--- src/rtl/bcd_pkg.sv ---
// Shared constants and helpers for the two-digit BCD counter.
package bcd_pkg;

    localparam int unsigned DIGIT_W = 4;
    localparam logic [3:0]  BCD_MAX = 4'd9;
    localparam logic [3:0]  BCD_MIN = 4'd0;

    // True when the 4-bit value is a legal decimal digit (0-9).
    function automatic logic is_bcd(input logic [DIGIT_W-1:0] v);
        return (v <= BCD_MAX);
    endfunction

    // Replace an illegal digit by zero so that load never creates states 10-15.
    function automatic logic [DIGIT_W-1:0] sanitize(input logic [DIGIT_W-1:0] v);
        return is_bcd(v) ? v : BCD_MIN;
    endfunction

endpackage : bcd_pkg

--- src/rtl/bcd_digit.sv ---
// One decade stage: a BCD digit register with load, increment and decrement.
// carry/borrow flag the 9->0 and 0->9 transitions so the next stage can step.
module bcd_digit
    import bcd_pkg::*;
(
    input  logic               clk,
    input  logic               rst_n,
    input  logic               load,
    input  logic [DIGIT_W-1:0] d,
    input  logic               inc,
    input  logic               dec,
    output logic [DIGIT_W-1:0] q,
    output logic               carry,
    output logic               borrow,
    output logic               bad_load
);

    assign carry    = inc & (q == BCD_MAX);
    assign borrow   = dec & (q == BCD_MIN);
    assign bad_load = load & ~is_bcd(d);

    // Digit register: load has priority, then increment, then decrement.
    always_ff @(posedge clk or negedge rst_n) begin
        if (!rst_n) begin
            q <= BCD_MIN;
        end else if (load) begin
            q <= sanitize(d);
        end else if (inc) begin
            q <= (q == BCD_MAX) ? BCD_MIN : (q + 4'd1);
        end else if (dec) begin
            q <= (q == BCD_MIN) ? BCD_MAX : (q - 4'd1);
        end else begin
            q <= q;
        end
    end

endmodule : bcd_digit

--- src/rtl/bcd_counter2.sv ---
// Two-digit BCD counter (00-99) with parallel load, wrap/saturate selection,
// combinational terminal-count strobe and a sticky illegal-load flag.
// Optional macro BCD_CNT_DOWN_EN adds the up_dn port and down counting.
module bcd_counter2
    import bcd_pkg::*;
#(
    parameter logic WRAP = 1'b1
) (
    input  logic               clk,
    input  logic               rst_n,
    input  logic               en,
    input  logic               load,
    input  logic [DIGIT_W-1:0] d_ones,
    input  logic [DIGIT_W-1:0] d_tens,
`ifdef BCD_CNT_DOWN_EN
    input  logic               up_dn,
`endif
    output logic [DIGIT_W-1:0] ones,
    output logic [DIGIT_W-1:0] tens,
    output logic               tc,
    output logic               err
);

    logic up_s;
    logic at_max_s;
    logic at_min_s;
    logic term_s;
    logic step_s;
    logic ones_carry_s;
    logic ones_borrow_s;
    logic ones_bad_s;
    logic tens_bad_s;
    logic tens_carry_unused_s;
    logic tens_borrow_unused_s;

`ifdef BCD_CNT_DOWN_EN
    assign up_s = up_dn;
`else
    assign up_s = 1'b1;
`endif

    assign at_max_s = (ones == BCD_MAX) && (tens == BCD_MAX);
    assign at_min_s = (ones == BCD_MIN) && (tens == BCD_MIN);
    assign term_s   = up_s ? at_max_s : at_min_s;

    // tc flags the enabled step that leaves the terminal count, whether or
    // not the counter actually wraps; a load on the same edge suppresses it.
    assign tc = en & ~load & term_s;

    // In saturate mode the step at the terminal count is simply dropped;
    // in wrap mode the digit stages roll over on their own (99->00, 00->99).
    assign step_s = en & ~load & ~(term_s & ~WRAP);

    bcd_digit u_ones (
        .clk      (clk),
        .rst_n    (rst_n),
        .load     (load),
        .d        (d_ones),
        .inc      (step_s & up_s),
        .dec      (step_s & ~up_s),
        .q        (ones),
        .carry    (ones_carry_s),
        .borrow   (ones_borrow_s),
        .bad_load (ones_bad_s)
    );

    bcd_digit u_tens (
        .clk      (clk),
        .rst_n    (rst_n),
        .load     (load),
        .d        (d_tens),
        .inc      (ones_carry_s),
        .dec      (ones_borrow_s),
        .q        (tens),
        .carry    (tens_carry_unused_s),
        .borrow   (tens_borrow_unused_s),
        .bad_load (tens_bad_s)
    );

    // Sticky error: set by any out-of-range load digit, cleared only by reset.
    always_ff @(posedge clk or negedge rst_n) begin
        if (!rst_n) begin
            err <= 1'b0;
        end else if (ones_bad_s | tens_bad_s) begin
            err <= 1'b1;
        end else begin
            err <= err;
        end
    end

endmodule : bcd_counter2

--- config.mk ---
export PLATFORM = asap7
export DESIGN_NAME = bcd_counter2
export DESIGN_NICKNAME = d
export VERILOG_FILES = /design/src/rtl/bcd_pkg.sv /design/src/rtl/bcd_digit.sv /design/src/rtl/bcd_counter2.sv
export SDC_FILE = /design/constraint.sdc
export NUM_CORES = 1
export LEC_CHECK = 0
export BUFFER_PORTS_ARGS = -buffer_cell BUFx2_ASAP7_75t_R
export CORE_ASPECT_RATIO = 0.9
export CORE_MARGIN = 2.5
export CORE_UTILIZATION = 30
export CORNER = TC
export DETAILED_ROUTE_END_ITERATION = 10
export HOLD_SLACK_MARGIN = 3.0
export REMOVE_ABC_BUFFERS = 1
export SLEW_MARGIN = 10
export SYNTH_ARGS = -nofsm -noshare
export SYNTH_HDL_FRONTEND = slang
export SYNTH_SLANG_ARGS = --single-unit
--- constraint.sdc ---
# times in ps, capacitances in fF
create_clock -name clk -period 497 [get_ports clk]
set_input_delay 24.85 -clock clk [delete_from_list [all_inputs] [get_ports clk]]
set_output_delay 24.85 -clock clk [all_outputs]
set_load 5 [all_outputs]
--- asap7_excerpts/config.mk ---
# Excerpt of asap7/config.mk
# The design's config.mk overrides what is set with ?=.
export DONT_USE_CELLS          = *x1p*_ASAP7* *xp*_ASAP7*
export DONT_USE_CELLS          += SDF* ICG*
export PLACE_DENSITY ?= 0.60
export MIN_ROUTING_LAYER       ?= M2
export MIN_CLK_ROUTING_LAYER   ?= M4
export MAX_ROUTING_LAYER       ?= M7
--- asap7_excerpts/tech.lef ---
# Excerpt of asap7/lef/asap7_tech_1x_201209.lef
LAYER M1
  TYPE ROUTING ;
  DIRECTION VERTICAL ;
  PITCH 0.036 ;
  WIDTH 0.018 ;
END M1
LAYER M2
  TYPE ROUTING ;
  DIRECTION HORIZONTAL ;
  WIDTH 0.018 ;
  PITCH 0.045 0.036 ;
END M2
LAYER M3
  TYPE ROUTING ;
  DIRECTION VERTICAL ;
  PITCH 0.036 ;
  WIDTH 0.018 ;
END M3
LAYER M4
  TYPE ROUTING ;
  DIRECTION HORIZONTAL ;
  PITCH 0.048 ;
  WIDTH 0.024 ;
END M4
LAYER M5
  TYPE ROUTING ;
  DIRECTION VERTICAL ;
  PITCH 0.048 ;
  WIDTH 0.024 ;
END M5
LAYER M6
  TYPE ROUTING ;
  DIRECTION HORIZONTAL ;
  PITCH 0.064 ;
  WIDTH 0.032 ;
END M6
LAYER M7
  TYPE ROUTING ;
  DIRECTION VERTICAL ;
  PITCH 0.064 ;
  WIDTH 0.032 ;
  TYPE ROUTING ;
  DIRECTION VERTICAL ;
END M7
# Excerpt of asap7/lef/asap7sc7p5t_28_R_1x_220121a.lef
SITE asap7sc7p5t
  CLASS CORE ;
  SIZE 0.054 BY 0.270 ;
END asap7sc7p5t
--- asap7_excerpts/setRC.tcl ---
# Excerpt of asap7/setRC.tcl
# kohm/um and fF/um, for estimates until the routed wires are extracted.
set_layer_rc -layer M2 -resistance 4.62311E-02 -capacitance 1.84542E-01
set_layer_rc -layer M3 -resistance 3.63251E-02 -capacitance 1.53955E-01
set_layer_rc -layer M4 -resistance 2.03083E-02 -capacitance 1.89434E-01
set_layer_rc -layer M5 -resistance 1.93005E-02 -capacitance 1.71593E-01
set_layer_rc -layer M6 -resistance 1.18619E-02 -capacitance 1.76146E-01
set_layer_rc -layer M7 -resistance 1.25311E-02 -capacitance 1.47030E-01
set_wire_rc -signal -resistance 3.23151E-02 -capacitance 1.73323E-01
set_wire_rc -clock -resistance 5.13971E-02 -capacitance 1.44549E-01
--- asap7_excerpts/cells.lib ---
/* An excerpt, not the whole library; the values are those that the flow read. Cells: for some kinds
   of gate, the type with the most total area after synthesis of the first run. It also covers part
   of the worst setup path after layout of the first run. Some of that path's arcs have their delay
   table, in full. All files have the units and conditions of the first. Other cells, attributes and
   tables are omitted. */
/* asap7/lib/NLDM/asap7sc7p5t_AO_RVT_TT_nldm_211120.lib.gz */
library (asap7sc7p5t_AO_RVT_TT_nldm_211120) {
  delay_model : table_lookup;
  capacitive_load_unit (1,ff);
  leakage_power_unit : "1pW";
  time_unit : "1ps";
  voltage_unit : "1V";
  nom_temperature : 25;
  nom_voltage : 0.7;
  operating_conditions (PVT_0P7V_25C) {
    process : 1;
    temperature : 25;
    voltage : 0.7;
  }
  cell (AO21x1_ASAP7_75t_R) {
    area : 0.08748;
    leakage_power () {
      value : 121.333;
    }
    pin (Y) {
      direction : output;
      function : "(A1 * A2) + (B)";
      max_capacitance : 46.08;
    }
    pin (A1) {
      direction : input;
      capacitance : 0.556025;
      rise_capacitance : 0.556025;
      fall_capacitance : 0.547479;
    }
    pin (A2) {
      direction : input;
      capacitance : 0.57002;
      rise_capacitance : 0.57002;
      fall_capacitance : 0.56961;
    }
    pin (B) {
      direction : input;
      capacitance : 0.570737;
      rise_capacitance : 0.56451;
      fall_capacitance : 0.570737;
    }
  }
}
/* asap7/lib/NLDM/asap7sc7p5t_INVBUF_RVT_TT_nldm_220122.lib.gz */
library (asap7sc7p5t_INVBUF_RVT_TT_nldm_211120) {
  lu_table_template (delay_template_7x7_x1) {
    variable_1 : input_net_transition;
    variable_2 : total_output_net_capacitance;
  }
  cell (INVx4_ASAP7_75t_R) {
    area : 0.08748;
    pin (Y) {
      direction : output;
      function : "!A";
      max_capacitance : 184.32;
      timing () {
        related_pin : "A";
        timing_sense : negative_unate;
        timing_type : combinational;
        cell_fall (delay_template_7x7_x1) {
          index_1 ("5, 10, 20, 40, 80, 160, 320");
          index_2 ("2.88, 5.76, 11.52, 23.04, 46.08, 92.16, 184.32");
          values ( \
            "5.77387, 8.1719, 12.8876, 22.3056, 41.0858, 78.6737, 153.832", \
            "7.3937, 9.92727, 14.6436, 24.0479, 42.7903, 80.4096, 155.504", \
            "9.68742, 13.0611, 18.2537, 27.7135, 46.4989, 84.037, 159.265", \
            "12.6876, 17.405, 24.3913, 34.9901, 53.5655, 91.2315, 166.59", \
            "16.5167, 23.0462, 32.7445, 46.9008, 68.0923, 105.41, 180.271", \
            "21.3209, 30.2569, 43.6063, 62.9161, 92.1205, 134.655, 209.699", \
            "26.8802, 39.1896, 57.7266, 84.6504, 124.323, 182.389, 268.219" \
          );
        }
      }
    }
    pin (A) {
      direction : input;
      capacitance : 2.33645;
      rise_capacitance : 2.3361;
      fall_capacitance : 2.33645;
    }
  }
}
/* asap7/lib/NLDM/asap7sc7p5t_OA_RVT_TT_nldm_211120.lib.gz */
library (asap7sc7p5t_OA_RVT_TT_nldm_211120) {
  cell (OA211x2_ASAP7_75t_R) {
    area : 0.11664;
    leakage_power () {
      value : 158.446;
    }
    pin (Y) {
      direction : output;
      function : "(A1 * B * C) + (A2 * B * C)";
      max_capacitance : 92.16;
    }
    pin (A1) {
      direction : input;
      capacitance : 0.488092;
      rise_capacitance : 0.483123;
      fall_capacitance : 0.488092;
    }
    pin (A2) {
      direction : input;
      capacitance : 0.516908;
      rise_capacitance : 0.516651;
      fall_capacitance : 0.516908;
    }
    pin (B) {
      direction : input;
      capacitance : 0.393812;
      rise_capacitance : 0.393812;
      fall_capacitance : 0.387549;
    }
    pin (C) {
      direction : input;
      capacitance : 0.404454;
      rise_capacitance : 0.404454;
      fall_capacitance : 0.395856;
    }
  }
}
/* asap7/lib/NLDM/asap7sc7p5t_SEQ_RVT_TT_nldm_220123.lib */
library (asap7sc7p5t_SEQ_RVT_TT_nldm_220123) {
  lu_table_template (delay_template_7x7) {
    variable_1 : input_net_transition;
    variable_2 : total_output_net_capacitance;
  }
  cell (DFFASRHQNx1_ASAP7_75t_R) {
    area : 0.37908;
    leakage_power () {
      value : 288.555;
    }
    pin (QN) {
      direction : output;
      function : "IQN";
      max_capacitance : 46.08;
      timing () {
        related_pin : "CLK";
        timing_sense : non_unate;
        timing_type : rising_edge;
        cell_rise (delay_template_7x7) {
          index_1 ("5, 10, 20, 40, 80, 160, 320");
          index_2 ("0.72, 1.44, 2.88, 5.76, 11.52, 23.04, 46.08");
          values ( \
            "51.286, 56.4726, 65.0016, 79.1087, 103.387, 149.391, 240.437", \
            "53.0107, 58.1956, 66.7304, 80.8384, 105.117, 151.12, 242.151", \
            "56.3661, 61.5683, 70.0939, 84.197, 108.496, 154.343, 245.679", \
            "61.9452, 67.1315, 75.668, 89.7751, 114.05, 160.054, 251.087", \
            "69.8395, 75.034, 83.5705, 97.6775, 121.97, 167.944, 259.157", \
            "80.5917, 85.7686, 94.3048, 108.414, 132.658, 178.637, 269.669", \
            "94.6007, 99.7828, 108.309, 122.414, 146.703, 192.672, 283.54" \
          );
        }
      }
    }
    pin (CLK) {
      direction : input;
      capacitance : 0.462899;
      rise_capacitance : 0.462899;
      fall_capacitance : 0.461096;
    }
    pin (D) {
      direction : input;
      capacitance : 0.561679;
      rise_capacitance : 0.561679;
      fall_capacitance : 0.558755;
    }
    pin (RESETN) {
      direction : input;
      capacitance : 0.73979;
      rise_capacitance : 0.73979;
      fall_capacitance : 0.737324;
    }
    pin (SETN) {
      direction : input;
      capacitance : 1.07945;
      rise_capacitance : 1.07724;
      fall_capacitance : 1.07945;
    }
    ff (IQN,IQNN) {
      clear : "!SETN";
      clocked_on : "CLK";
      next_state : "!D";
      preset : "!RESETN";
    }
  }
}
/* asap7/lib/NLDM/asap7sc7p5t_SIMPLE_RVT_TT_nldm_211120.lib.gz */
library (asap7sc7p5t_SIMPLE_RVT_TT_nldm_211120) {
  lu_table_template (delay_template_7x7_x1) {
    variable_1 : input_net_transition;
    variable_2 : total_output_net_capacitance;
  }
  cell (AND2x2_ASAP7_75t_R) {
    area : 0.08748;
    leakage_power () {
      value : 149.786;
    }
    pin (Y) {
      direction : output;
      function : "(A * B)";
      max_capacitance : 92.16;
    }
    pin (A) {
      direction : input;
      capacitance : 0.483326;
      rise_capacitance : 0.483326;
      fall_capacitance : 0.470103;
    }
    pin (B) {
      direction : input;
      capacitance : 0.526322;
      rise_capacitance : 0.526025;
      fall_capacitance : 0.526322;
    }
  }
  cell (OR3x1_ASAP7_75t_R) {
    area : 0.08748;
    leakage_power () {
      value : 98.7865;
    }
    pin (Y) {
      direction : output;
      function : "(A) + (B) + (C)";
      max_capacitance : 46.08;
    }
    pin (A) {
      direction : input;
      capacitance : 0.591509;
      rise_capacitance : 0.591509;
      fall_capacitance : 0.589412;
    }
    pin (B) {
      direction : input;
      capacitance : 0.553062;
      rise_capacitance : 0.541743;
      fall_capacitance : 0.553062;
    }
    pin (C) {
      direction : input;
      capacitance : 0.553348;
      rise_capacitance : 0.540973;
      fall_capacitance : 0.553348;
    }
  }
  cell (OR4x1_ASAP7_75t_R) {
    area : 0.10206;
    pin (Y) {
      direction : output;
      function : "(A) + (B) + (C) + (D)";
      max_capacitance : 46.08;
      timing () {
        related_pin : "B";
        timing_sense : positive_unate;
        timing_type : combinational;
        cell_fall (delay_template_7x7_x1) {
          index_1 ("5, 10, 20, 40, 80, 160, 320");
          index_2 ("0.72, 1.44, 2.88, 5.76, 11.52, 23.04, 46.08");
          values ( \
            "34.338, 38.4063, 45.0185, 56.0514, 75.7499, 113.464, 188.187", \
            "35.3552, 39.434, 46.0291, 57.0658, 76.7878, 114.492, 189.221", \
            "37.5363, 41.6042, 48.1986, 59.2439, 78.9521, 116.69, 191.4", \
            "42.1769, 46.2311, 52.866, 63.899, 83.5631, 121.275, 196.013", \
            "49.3899, 53.6617, 60.4896, 71.8317, 91.7006, 129.451, 204.191", \
            "60.6361, 65.0833, 72.185, 83.6649, 103.801, 142.077, 216.887", \
            "78.3083, 83.2131, 90.7215, 102.581, 122.955, 161.18, 236.412" \
          );
        }
      }
    }
    pin (A) {
      direction : input;
      capacitance : 0.596175;
      rise_capacitance : 0.596175;
      fall_capacitance : 0.592498;
    }
    pin (B) {
      direction : input;
      capacitance : 0.551855;
      rise_capacitance : 0.541074;
      fall_capacitance : 0.551855;
    }
    pin (C) {
      direction : input;
      capacitance : 0.547777;
      rise_capacitance : 0.537029;
      fall_capacitance : 0.547777;
    }
    pin (D) {
      direction : input;
      capacitance : 0.567232;
      rise_capacitance : 0.554792;
      fall_capacitance : 0.567232;
    }
  }
}
The excerpt's cells in the synthesized netlist of the first run
{"lib_cell": "DFFASRHQNx1", "n": 9, "area_um2": 3.412}
{"lib_cell": "OA211x2", "n": 6, "area_um2": 0.700}
{"lib_cell": "AO21x1", "n": 7, "area_um2": 0.612}
{"lib_cell": "OR3x1", "n": 7, "area_um2": 0.612}
{"lib_cell": "OR4x1", "n": 4, "area_um2": 0.408}
{"lib_cell": "AND2x2", "n": 4, "area_um2": 0.350}
{"lib_cell": "INVx4", "n": 1, "area_um2": 0.087}
{"lib_cell": "other types (19)", "n": 42, "area_um2": 3.820}
{"lib_cell": "all cells", "n": 80, "area_um2": 10.002}

Worst setup path after layout of the first run, arc by arc
With extracted wires. A load is pins plus wire; the timer also models wire resistance, so a delay can differ from the table's value at that load.
{"block": "layout_path_start", "path_type": "flip-flop to output port", "launch_clock_arrival_ps": 39.4}
{"lib_cell": "DFFASRHQNx1", "arc": "CLK->QN", "edges": "rise->rise", "input_wire_delay_ps": 0.0, "in_slew_ps": 18.8, "output_load_fF": 6.46, "cell_delay_ps": 86.5, "out_arrival_ps": 125.9}
{"lib_cell": "INVx4", "arc": "A->Y", "edges": "rise->fall", "input_wire_delay_ps": 0.4, "in_slew_ps": 70.9, "output_load_fF": 1.86, "cell_delay_ps": 13.4, "out_arrival_ps": 139.8}
{"lib_cell": "OR4x1", "arc": "B->Y", "edges": "fall->fall", "input_wire_delay_ps": 0.1, "in_slew_ps": 15.9, "output_load_fF": 3.87, "cell_delay_ps": 50.8, "out_arrival_ps": 190.8}
{"lib_cell": "NOR3x1", "arc": "B->Y", "edges": "fall->rise", "input_wire_delay_ps": 0.5, "in_slew_ps": 37.3, "output_load_fF": 0.75, "cell_delay_ps": 18.0, "out_arrival_ps": 209.4}
{"lib_cell": "BUFx2", "arc": "A->Y", "edges": "rise->rise", "input_wire_delay_ps": 0.1, "in_slew_ps": 21.6, "output_load_fF": 5.27, "cell_delay_ps": 30.5, "out_arrival_ps": 239.9}
{"block": "layout_path_end", "arrival_time_ps": 240.8, "required_time_ps": 472.1, "setup_slack_ps": 231.4}

==> results.sh, run 1 <==
export IMPL_status="finished, final reports clean"
export IMPL_critPathMaxFanout=6
export IMPL_grt_pass1_wl_um=409
export IMPL_die_height_um=10.5
export IMPL_root_buffer="BUFx2"
export IMPL_crit_buf_inv=2
export IMPL_fmax_ghz=3.76
export IMPL_internal_power_uw=35.9
export IMPL_die_area_um2=116
export IMPL_crit_chain="INVx4, OR4x1, NOR3x1, BUFx2"
export IMPL_cts_buffers=3
export IMPL_filler_cell_count=180
export IMPL_final_cell_area_um2=13.3
export IMPL_cts_num_sinks=9
export IMPL_critPathMaxStageDelay_ps=87
export IMPL_grt_max_degree=13
export IMPL_holdWs_ps=11.3
export IMPL_netlist_area_um2=10.0
export IMPL_seq_area_frac_synth_pct=34.1
export IMPL_rows=19
export IMPL_grt_pass1_vias=805
export IMPL_synth_seq_cells=9
export IMPL_wirelength_um=259
export IMPL_power_frac_comb_pct=37.4
export IMPL_pwr_density_cell_nw_per_um2=4450
export IMPL_worstSetupEndpointType="output pin"
export IMPL_setup_viol=0
export IMPL_fin_cells=151
export IMPL_drt_iter0_markers=4
export IMPL_vias=884
export IMPL_dp_cells=144
export IMPL_worst_slack_ps=231
export IMPL_rsz0062_at_grt="no"
export IMPL_critical_path_arrival_ps=241
export IMPL_post_route_period_util_pct=53.4
export IMPL_die_w_um=11.1
export IMPL_viasPerCell=5.85
export IMPL_drt_first_pass_iters=2
export IMPL_dp_slack_ps=269
export IMPL_critPathTopFamily="flip-flops"
export IMPL_slowest_stage="DFFASRHQNx1"
export IMPL_grt_remaining_overflow=0
export IMPL_p_sw_share_pct=39.2
export IMPL_seqCellArea_um2=3.41
export IMPL_post_dp_cell_area_um2=12.8
export IMPL_drv_cap=0
export IMPL_cts_resized=0
export IMPL_area_growth_syn_to_layout_pct=32.8
export IMPL_cp_required_ps=472
export IMPL_yosys_warnings=1
export IMPL_port_buffers=21
export IMPL_power_frac_seq_pct=36.2
export IMPL_layout_drive_gt1_share_pct=46.0
export IMPL_multiInputGateArea_um2=5.64
export IMPL_clock_skew_ps=2.99
export IMPL_ys_types=26
export IMPL_clk_latency_ps=39
export IMPL_avgSynthCellArea_um2=0.125
export IMPL_ios=22
export IMPL_r2r_setup_slack_ps=265
export IMPL_clk_pin_slew_worst_paths_ps=19
export IMPL_n_antenna_cell=0
export IMPL_final_hold_violation_count=0
export IMPL_slew_violations=0
export IMPL_final_net_count=126
export IMPL_htreeDepth=1
export IMPL_cts_tree="built"
export IMPL_ir_worst_vdd_v=0.000774
export IMPL_path_class="flip-flop to output pin"
export IMPL_switching_power_uw=23.2
export IMPL_grt_usage_pct=2.82
export IMPL_wire_per_inst_um=1.72
export IMPL_tightestPinTransition_ps=81.1
export IMPL_hold_path_class="input pin to flip-flop"
export IMPL_dp_hpwl_um=214
export IMPL_leakagePower_uw=0.00929
export IMPL_place_gp_congestion=0.461
export IMPL_start_util_pct=32.2
export IMPL_cts_buffer_depth=2
export IMPL_setup_tns_final_ps=0
export IMPL_clkPwrFrac_pct=26.5
export IMPL_slew_headroom_pct=74.7
export IMPL_antenna_left=0
export IMPL_syn_inst=80
export IMPL_core_um2=31.0
export IMPL_worstSetupStartpointType="flip-flop"
export IMPL_period_needed_ps=266
export IMPL_drc=0
## metal layers
| layer | vias up | routed length, um | track usage [%] |
|---|---|---|---|
| M6 | 0 | 0 | 0 |
| M5 | 0 | 15 | 1.13 |
| M4 | 15 | 36 | 2.48 |
| M7 | - | 0 | 0 |
| M2 | 473 | 84 | 5.26 |
| M3 | 57 | 123 | 5.10 |
| M1 | 339 | - | - |
## cell usage after synthesis (all sizes together)
| cell type | count | area, um^2 |
|---|---|---|
| INV | 13 | 0.685 |
| BUF | 3 | 0.219 |
| AO21 | 7 | 0.612 |
| TIEHI | 1 | 0.0437 |
| XOR2 | 1 | 0.160 |
| AO221 | 1 | 0.160 |
| OAI22 | 1 | 0.146 |
| AND2 | 4 | 0.350 |
| OA211 | 6 | 0.700 |
| OR4 | 4 | 0.408 |
| AND5 | 2 | 0.233 |
| OA21 | 3 | 0.306 |
| AO32 | 1 | 0.117 |
| NOR2 | 2 | 0.175 |
| OR2 | 1 | 0.0875 |
| NOR3 | 2 | 0.321 |
| OR3 | 7 | 0.612 |
| XNOR2 | 2 | 0.321 |
| AND3 | 4 | 0.350 |
| DFFASRHQN | 9 | 3.41 |
| OAI21 | 1 | 0.117 |
| AND4 | 1 | 0.117 |
| NAND2 | 4 | 0.350 |
## path summary, 6_finish.rpt
kind / startpoint / end / cells past startpoint
worst min-delay path: load / u_ones.q[0]$_DFFE_PN0P_ / 2
worst min register to register: err$_DFFE_PN0P_ / err$_DFFE_PN0P_ / 2
min in group asynchronous: rst_n / u_tens.q[2]$_DFFE_PN0P_ / 3
worst max register to register: u_tens.q[0]$_DFFE_PN0P_ / u_tens.q[3]$_DFFE_PN0P_ / 4
worst max-delay path: u_ones.q[2]$_DFFE_PN0P_ / tc / 4
max in group asynchronous: rst_n / err$_DFFE_PN0P_ / 3
## metrics by stage
step / util (%) / total power (uW)
floorplan: - / 36.7
global placement: 41.2 / 43.4
detailed placement: 41.2 / 43.5
CTS: 42.8 / 59.6
global route: 42.8 / 61.5
finish: 42.8 / 59.1
## placed cells by master (no fill, tap or decap), types with 6 or more instances in the layout
| master | n |
|---|---|
| BUFx2 | 28 |
| INVx1 | 8 |
| OR3x1 | 7 |
| OA211x2 | 6 |
| AO21x1 | 7 |
| TIEHIx1 | 9 |
| DFFASRHQNx1 | 9 |
## state kept, by name, indices dropped and copies added (netlist names)
signal	count
u_ones.q	4
u_tens.q	4
err	1
## cell families after synthesis
group	after synthesis	synth area share [%]
simple gates	31	30.0
compound gates	20	21.6
buf+inv	16	9.04
flops	9	34.1
xor+xnor	3	4.81
other cells	1	0.437
## timing repair
item / CTS / global route
hold buffers: 3 / 0
endpoints found under the hold margin: 10 / 0
setup buffers: 0 / 0
## area by class of cell
| class | count | area share (%) |
|---|---|---|
| clock buffers | 4 | 2.20 |
| flip-flops and latches | 9 | 25.7 |
| tie cells | 9 | 2.96 |
| repair buffers | 24 | 13.2 |
| well taps | 38 | 8.34 |
| inverters | 13 | 5.16 |
| multi-input cells | 54 | 42.5 |
## power by group through the flow
stage          Sequential (uW)  Combinational, uW  Clock, uW
3_5_place_dp              21.7               21.8          0
4_1_cts                   21.3               22.2       16.1
3_3_place_gp              21.7               21.7          0
5_1_grt                   21.6               23.1       16.8
2_1_floorplan             21.2               15.5          0
6_report                  21.4               22.1       15.6
Power figures use the tool's default switching activity.
==> run 2, diff against run 1 <==
- ABC_AREA: unset -> 1
- clock period: 497 -> 230 ps (I/O delays scaled with it)
==> run 2 against run 1 <==
Net effect:
- design area grew 16%
- worst hold slack lost 2.4 ps
- highest routed layer unchanged
- total power grew to 3.1 times the previous value
- clock power grew 120%
- critical endpoint unchanged
- sequential share of layout area shrank 3.6 points
==> results.sh, run 2 <==
export IMPL_drc=0
export IMPL_hold_path_class="input pin to flip-flop"
export IMPL_crit_chain="INVx2, NAND2x1, INVx1, AND4x2, BUFx6f"
export IMPL_cts_buffer_depth=2
export IMPL_clkPwrFrac_pct=19.1
export IMPL_cts_buffers=3
export IMPL_clock_skew_ps=2.00
export IMPL_die_area_um2=123
export IMPL_post_route_period_util_pct=97.2
export IMPL_synthTopCellsByArea="DFFASRHQNx1, NAND2x1, OAI21x1"
export IMPL_slowest_stage="DFFASRHQNx1"
export IMPL_rows=20
export IMPL_viasPerCell=5.21
export IMPL_wl_m2_um=86
export IMPL_ys_types=24
export IMPL_grt_usage_pct=2.57
export IMPL_n_antenna_cell=0
export IMPL_yosysMostFrequentCell="INVx1"
export IMPL_cp_required_ps=219
export IMPL_layout_common_cells="BUFx2, INVx1, NAND2x1, DFFASRHQNx1, TIEHIx1"
export IMPL_rsz0062_at_grt="yes"
export IMPL_synth_xor_area_share_pct=5.74
export IMPL_drt_iter0_markers=24
export IMPL_synth_common_cells="INVx1, NAND2x1, DFFASRHQNx1, NOR2x1, OAI21x1"
export IMPL_ios=22
export IMPL_final_net_count=150
export IMPL_clk_latency_ps=39
export IMPL_grt_pass1_wl_um=407
export IMPL_wirelength_um=256
export IMPL_wl_m3_um=120
export IMPL_period_needed_ps=224
export IMPL_netlist_area_um2=11.2
export IMPL_wl_m4_um=18
export IMPL_die_w_um=11.4
export IMPL_grt_pass1_vias=892
export IMPL_async_reset_ff_share_pct=100
export IMPL_core_um2=34.4
export IMPL_p_sw_share_pct=43.7
export IMPL_power_frac_comb_pct=51.4
export IMPL_synth_comb_area_leader="simple AND/OR/NAND/NOR gates"
export IMPL_root_buffer="BUFx2"
export IMPL_reg_largest_list="u_ones.q: 4 flops, u_tens.q: 4 flops, err: 1 flops"
export IMPL_fmax_ghz=4.47
export IMPL_area_growth_syn_to_layout_pct=38.5
export IMPL_status="finished, final reports clean"
export IMPL_synth_area_leader_cell="DFFASRHQNx1"
export IMPL_critPathMaxStageDelay_ps=70
export IMPL_cts_num_sinks=9
export IMPL_worstSetupStartpointType="flip-flop"
export IMPL_slew_headroom_pct=77.7
export IMPL_worstSetupEndpointType="output pin"
export IMPL_tightestPinTransition_ps=71.5
export IMPL_power_frac_seq_pct=29.5
export IMPL_ir_worst_vdd_v=0.00267
export IMPL_vias=922
export IMPL_pwr_density_cell_nw_per_um2=11700
export IMPL_path_class="flip-flop to output pin"
export IMPL_layout_drive_gt1_share_pct=40.9
export IMPL_drt_first_pass_iters=2
export IMPL_slew_violations=0
export IMPL_wire_per_inst_um=1.45
export IMPL_synth_compound_area_share_pct=21.0
export IMPL_synth_seq_cells=9
export IMPL_finalPower_uw=181
export IMPL_start_util_pct=32.5
export IMPL_leakagePower_uw=0.0112
export IMPL_syn_inst=93
export IMPL_seq_area_frac_synth_pct=30.5
export IMPL_setup_tns_final_ps=0
export IMPL_yosysTopAreaCellShare_pct=30.5
export IMPL_die_height_um=10.8
export IMPL_clk_pin_slew_worst_paths_ps=19
export IMPL_critPathMaxFanout=3
export IMPL_cts_tree="built"
export IMPL_place_gp_congestion=0.456
export IMPL_htreeDepth=1
export IMPL_grt_max_degree=12
export IMPL_port_buffers=21
export IMPL_synthAdderAreaFrac_pct=0
export IMPL_final_common_cell="BUFx2"
export IMPL_yosys_warnings=1
export IMPL_critical_path_arrival_ps=212
export IMPL_dp_hpwl_um=217
export IMPL_setup_viol=0
export IMPL_antenna_left=0
export IMPL_drv_cap=0
export IMPL_switching_power_uw=79.2
export IMPL_synth_ff_type="DFFASRHQNx1"
export IMPL_critPathTopFamily="flip-flops"
export IMPL_crit_buf_inv=3
export IMPL_avgSynthCellArea_um2=0.120
export IMPL_synth_simple_area_share_pct=31.9
export IMPL_internal_power_uw=102
export IMPL_final_hold_violation_count=0
export IMPL_grt_remaining_overflow=0
==> run 2: cell type report <==
class                           count  area, um^2
Timing Repair Buffer               33        2.60
Multi-Input combinational cell     61        6.55
Inverter                           21        1.06
Fill cell                         182        18.9
Clock buffer                        4       0.292
Tie cell                            9       0.394
Tap cell                           40        1.17
Sequential cell                     9        3.41
==> run 2: path summary, 6_finish.rpt <==
| kind | start | end | slack, ps | cells past startpoint |
|---|---|---|---|---|
| min reg2reg | err$_DFFE_PN0P_ | err$_DFFE_PN0P_ | 55 | 1 |
| max | u_tens.q[3]$_DFFE_PN0P_ | tc | 6 | 5 |
| max reg2reg | u_ones.q[2]$_DFFE_PN0P_ | u_tens.q[3]$_DFFE_PN0P_ | 19 | 5 |
| max in group asynchronous | rst_n | u_ones.q[2]$_DFFE_PN0P_ | 199 | 4 |
| min in group asynchronous | rst_n | u_ones.q[1]$_DFFE_PN0P_ | 14 | 4 |
| min | d_ones[2] | u_ones.q[2]$_DFFE_PN0P_ | 9 | 4 |
==> run 2: power groups by stage <==
| stage | logic (uW) | registers, uW | clock network [uW] |
|---|---|---|---|
| detailed placement | 86.1 | 55.0 | 0 |
| finish | 93.3 | 53.5 | 34.7 |
| CTS | 91.9 | 53.5 | 35.4 |
| global route | 98.2 | 53.9 | 37.4 |
| floorplan | 62.8 | 55.8 | 0 |
| global placement | 85.8 | 54.8 | 0 |
==> run 2: repair_timing <==
item / CTS / global route
endpoints found under the setup margin: 1 / 1
pin swaps: 0 / 1
endpoints found under the hold margin: 10 / 0
gates resized for setup: 2 / 2
setup buffers: 3 / 3
hold buffers: 4 / 0
==> run 2: per-stage QoR <==
step / std cells / worst slack (ps) / area, um^2 / hold WS, ps / util, %
after global placement: 163 / 18.1 / 14.3 / 14.4 / 41.5
after CTS: 174 / 1.02 / 15.1 / 8.23 / 44.0
after floorplan: 100 / 7.89 / 11.4 / -9.66 / -
after global routing: 177 / -3.27 / 15.5 / 7.27 / 45.0
final: 177 / 6.36 / 15.5 / 8.82 / 45.0
after detailed placement: 163 / 16.9 / 14.3 / 14.6 / 41.5
==> run 2: cell families (layout without fill, tap and decap cells) <==
family / after synthesis / count (layout)
and+or+nand+nor: 36 / 36
buffers and inverters: 22 / 58
AOI/OAI and AO/OA: 21 / 21
DFF: 9 / 9
xor gates and xnor gates: 4 / 4
other: 1 / 9
==> run 2: layer usage <==
layer	vias up	track usage, %	share of wire (%)
M1	368	-	-
M2	479	4.62	34
M5	0	2.28	12
M4	20	0.791	7.0
M6	0	0	0
M7	-	0	0
M3	55	5.03	47
==> run 2: worst register-to-register path, stage by stage, from the launching register on <==
cell and delay (ps):
DFFASRHQNx1 78, NAND2x2 27, NOR2x2 17, AOI21x1 37, AOI21x1 24, NAND2x2 13
==> run 3, diff against run 2 <==
- CTS_CLUSTER_DIAMETER: unset -> 20
- SYNTH_HIERARCHICAL: unset -> 1
- SYNTH_MINIMUM_KEEP_SIZE: unset -> 0
==> run 3 against run 2 <==
Net effect:
- first-iteration DRC count increased by 13%
- final cell count rose by 36%
- setup slack improved by 0.22 ps
- clock skew is essentially flat
- sequential share of layout area is 6.5 points lower
- synthesized cell count up 49%
- synthesized area is 50% higher
- via count rose by 34%
- count of clock-buffer cells in the layout did not move
- critical endpoint is now u_tens/q[0]$_DFFE_PN0P_
==> results.sh, run 3 <==
export IMPL_wire_per_inst_um=1.38
export IMPL_rows=25
export IMPL_critPathMaxFanout=7
export IMPL_critPathMaxStageDelay_ps=72
export IMPL_avgSynthCellArea_um2=0.120
export IMPL_slowest_stage="DFFASRHQNx1"
export IMPL_drv_cap=0
export IMPL_core_um2=52.9
export IMPL_clock_skew_ps=1.99
export IMPL_cts_buffer_depth=2
export IMPL_final_net_count=204
export IMPL_final_hold_violation_count=0
export IMPL_status="finished, final reports clean"
export IMPL_tightestPinTransition_ps=41.5
export IMPL_critical_path_arrival_ps=256
export IMPL_cts_buffers=3
export IMPL_grt_pass1_wl_um=556
export IMPL_cts_tree="built"
export IMPL_final_cell_area_um2=21.9
export IMPL_cp_required_ps=263
export IMPL_layout_common_cells="BUFx2, BUFx3, OAI21x1, NOR2x1"
export IMPL_setup_tns_final_ps=0
export IMPL_pwr_density_cell_nw_per_um2=12900
export IMPL_die_height_um=12.1
export IMPL_worstSetupEndpointType="flip-flop"
export IMPL_ios=22
export IMPL_filler_cell_count=267
export IMPL_antenna_left=0
export IMPL_final_common_cell="BUFx2"
export IMPL_worstSetupStartpointType="flip-flop"
export IMPL_fmax_ghz=4.48
export IMPL_port_buffers=21
export IMPL_grt_max_degree=11
export IMPL_hold_path_class="input pin to flip-flop"
export IMPL_drc=0
export IMPL_n_antenna_cell=0
export IMPL_drt_first_pass_iters=2
export IMPL_r2r_setup_slack_ps=7
export IMPL_netlist_area_um2=16.7
export IMPL_start_util_pct=31.6
export IMPL_vias=1237
export IMPL_rsz0062_at_grt="yes"
export IMPL_path_class="flip-flop to flip-flop"
export IMPL_yosys_warnings=34
export IMPL_drt_iter0_markers=27
export IMPL_syn_inst=139
export IMPL_dp_hpwl_um=282
export IMPL_root_buffer="BUFx2"
export IMPL_slew_violations=0
export IMPL_reg_largest_list="u_ones/q: 4 flops, u_tens/q: 4 flops, err: 1 flops"
export IMPL_grt_usage_pct=2.69
export IMPL_clk_latency_ps=38
export IMPL_post_route_period_util_pct=97.1
export IMPL_grt_remaining_overflow=0
export IMPL_slew_headroom_pct=87.0
export IMPL_area_growth_syn_to_layout_pct=31.2
export IMPL_crit_chain="INVx4, AND5x1, INVx1, AND3x4, AO21x1, OA22x2"
export IMPL_die_w_um=12.9
export IMPL_htreeDepth=1
export IMPL_clk_pin_slew_worst_paths_ps=17
export IMPL_place_gp_congestion=0.533
export IMPL_ir_worst_vdd_v=0.00231
export IMPL_leakagePower_uw=0.0164
export IMPL_cts_num_sinks=9
export IMPL_grt_pass1_vias=1154
export IMPL_wirelength_um=333
export IMPL_setup_viol=0
export IMPL_viasPerCell=5.13
export IMPL_fin_cells=241
export IMPL_die_area_um2=156
export IMPL_layout_drive_gt1_share_pct=47.6
export IMPL_post_dp_cell_area_um2=20.2
export IMPL_seqCellArea_um2=3.41
export IMPL_dp_cells=224
export IMPL_period_needed_ps=223
export IMPL_multiInputGateArea_um2=10.5
run 3: changes by cell type in the layout (fill, tap and decap cells not counted), moves of 3 or more:
| cell | change |
|---|---|
| INVx3 | +3 |
| BUFx6f | +4 |
| NOR2x2 | +5 |
| NAND3x1 | +3 |
| OAI21x1 | +9 |
| NOR2x1 | +6 |
| BUFx3 | +11 |
| INVx2 | +4 |
| AND2x2 | +7 |
| INVx1 | -3 |
| AOI21x1 | +7 |
| NAND2x1 | -7 |
| XOR2x2 | -3 |
run 3: layer usage:
| metal | up-vias | GRT usage, % | routed length (um) |
|---|---|---|---|
| M7 | - | 0 | 0 |
| M6 | 0 | 0 | 0 |
| M5 | 0 | 0.798 | 15 |
| M4 | 12 | 1.48 | 33 |
| M3 | 49 | 3.94 | 123 |
| M2 | 651 | 7.06 | 161 |
| M1 | 525 | - | - |
run 3: layout make-up:
| cell class | instances | share of cell area, % |
|---|---|---|
| Clock buffer | 4 | 1.33 |
| Sequential cell | 9 | 15.5 |
| Multi-Input combinational cell | 92 | 48.0 |
| Inverter | 26 | 6.64 |
| Timing Repair Buffer | 49 | 19.6 |
| Tap cell | 50 | 6.64 |
| Tie cell | 11 | 2.19 |
run 3: report_power, final:
| group | switching [uW] | total (uW) | internal [uW] |
|---|---|---|---|
| registers | 7.55 | 57.6 | 50.1 |
| logic | 110 | 192 | 81.6 |
| clock network | 15.4 | 32.9 | 17.6 |
run 3: worst paths after layout:
path	start	to	cells past startpoint
min in group asynchronous	rst_n	err$_DFFE_PN0P_	4
worst min register to register	err$_DFFE_PN0P_	err$_DFFE_PN0P_	2
max in group asynchronous	rst_n	u_ones/q[2]$_DFFE_PN0P_	4
worst max register to register	u_ones/q[3]$_DFFE_PN0P_	u_tens/q[0]$_DFFE_PN0P_	6
worst min-delay path	d_ones[0]	u_ones/q[0]$_DFFE_PN0P_	3
worst max-delay path	u_ones/q[3]$_DFFE_PN0P_	u_tens/q[0]$_DFFE_PN0P_	6
run 3: worst max-delay path: cells and delay by family, from the launching register on:
| family | cells | cell delay, ps |
|---|---|---|
| and+or+nand+nor | 2 | 70 |
| DFF | 1 | 72 |
| AOI/OAI and AO/OA | 2 | 48 |
| buffers and inverters | 2 | 28 |
run 3: per-stage QoR:
| stage | setup slack, ps | total power, uW | hold slack [ps] | util (%) |
|---|---|---|---|---|
| 6_report | 6.59 | 282 | 9.99 | 41.5 |
| 3_5_place_dp | 8.04 | 228 | 13.5 | 38.2 |
| 5_1_grt | -1.03 | 295 | 8.17 | 41.5 |
| 2_1_floorplan | -58.7 | 187 | -9.66 | - |
| 4_1_cts | 0.571 | 273 | 9.43 | 40.3 |
| 3_3_place_gp | 8.64 | 228 | 13.1 | 38.2 |
run 3: repair_timing:
| item | CTS | global route |
|---|---|---|
| hold buffers | 3 | 0 |
| endpoints found under the setup margin | 1 | 2 |
| resized for setup | 6 | 7 |
| pin swaps | 0 | 5 |
| gates cloned | 0 | 0 |
| setup buffers | 4 | 7 |
| hold endpoints to repair | 9 | 0 |
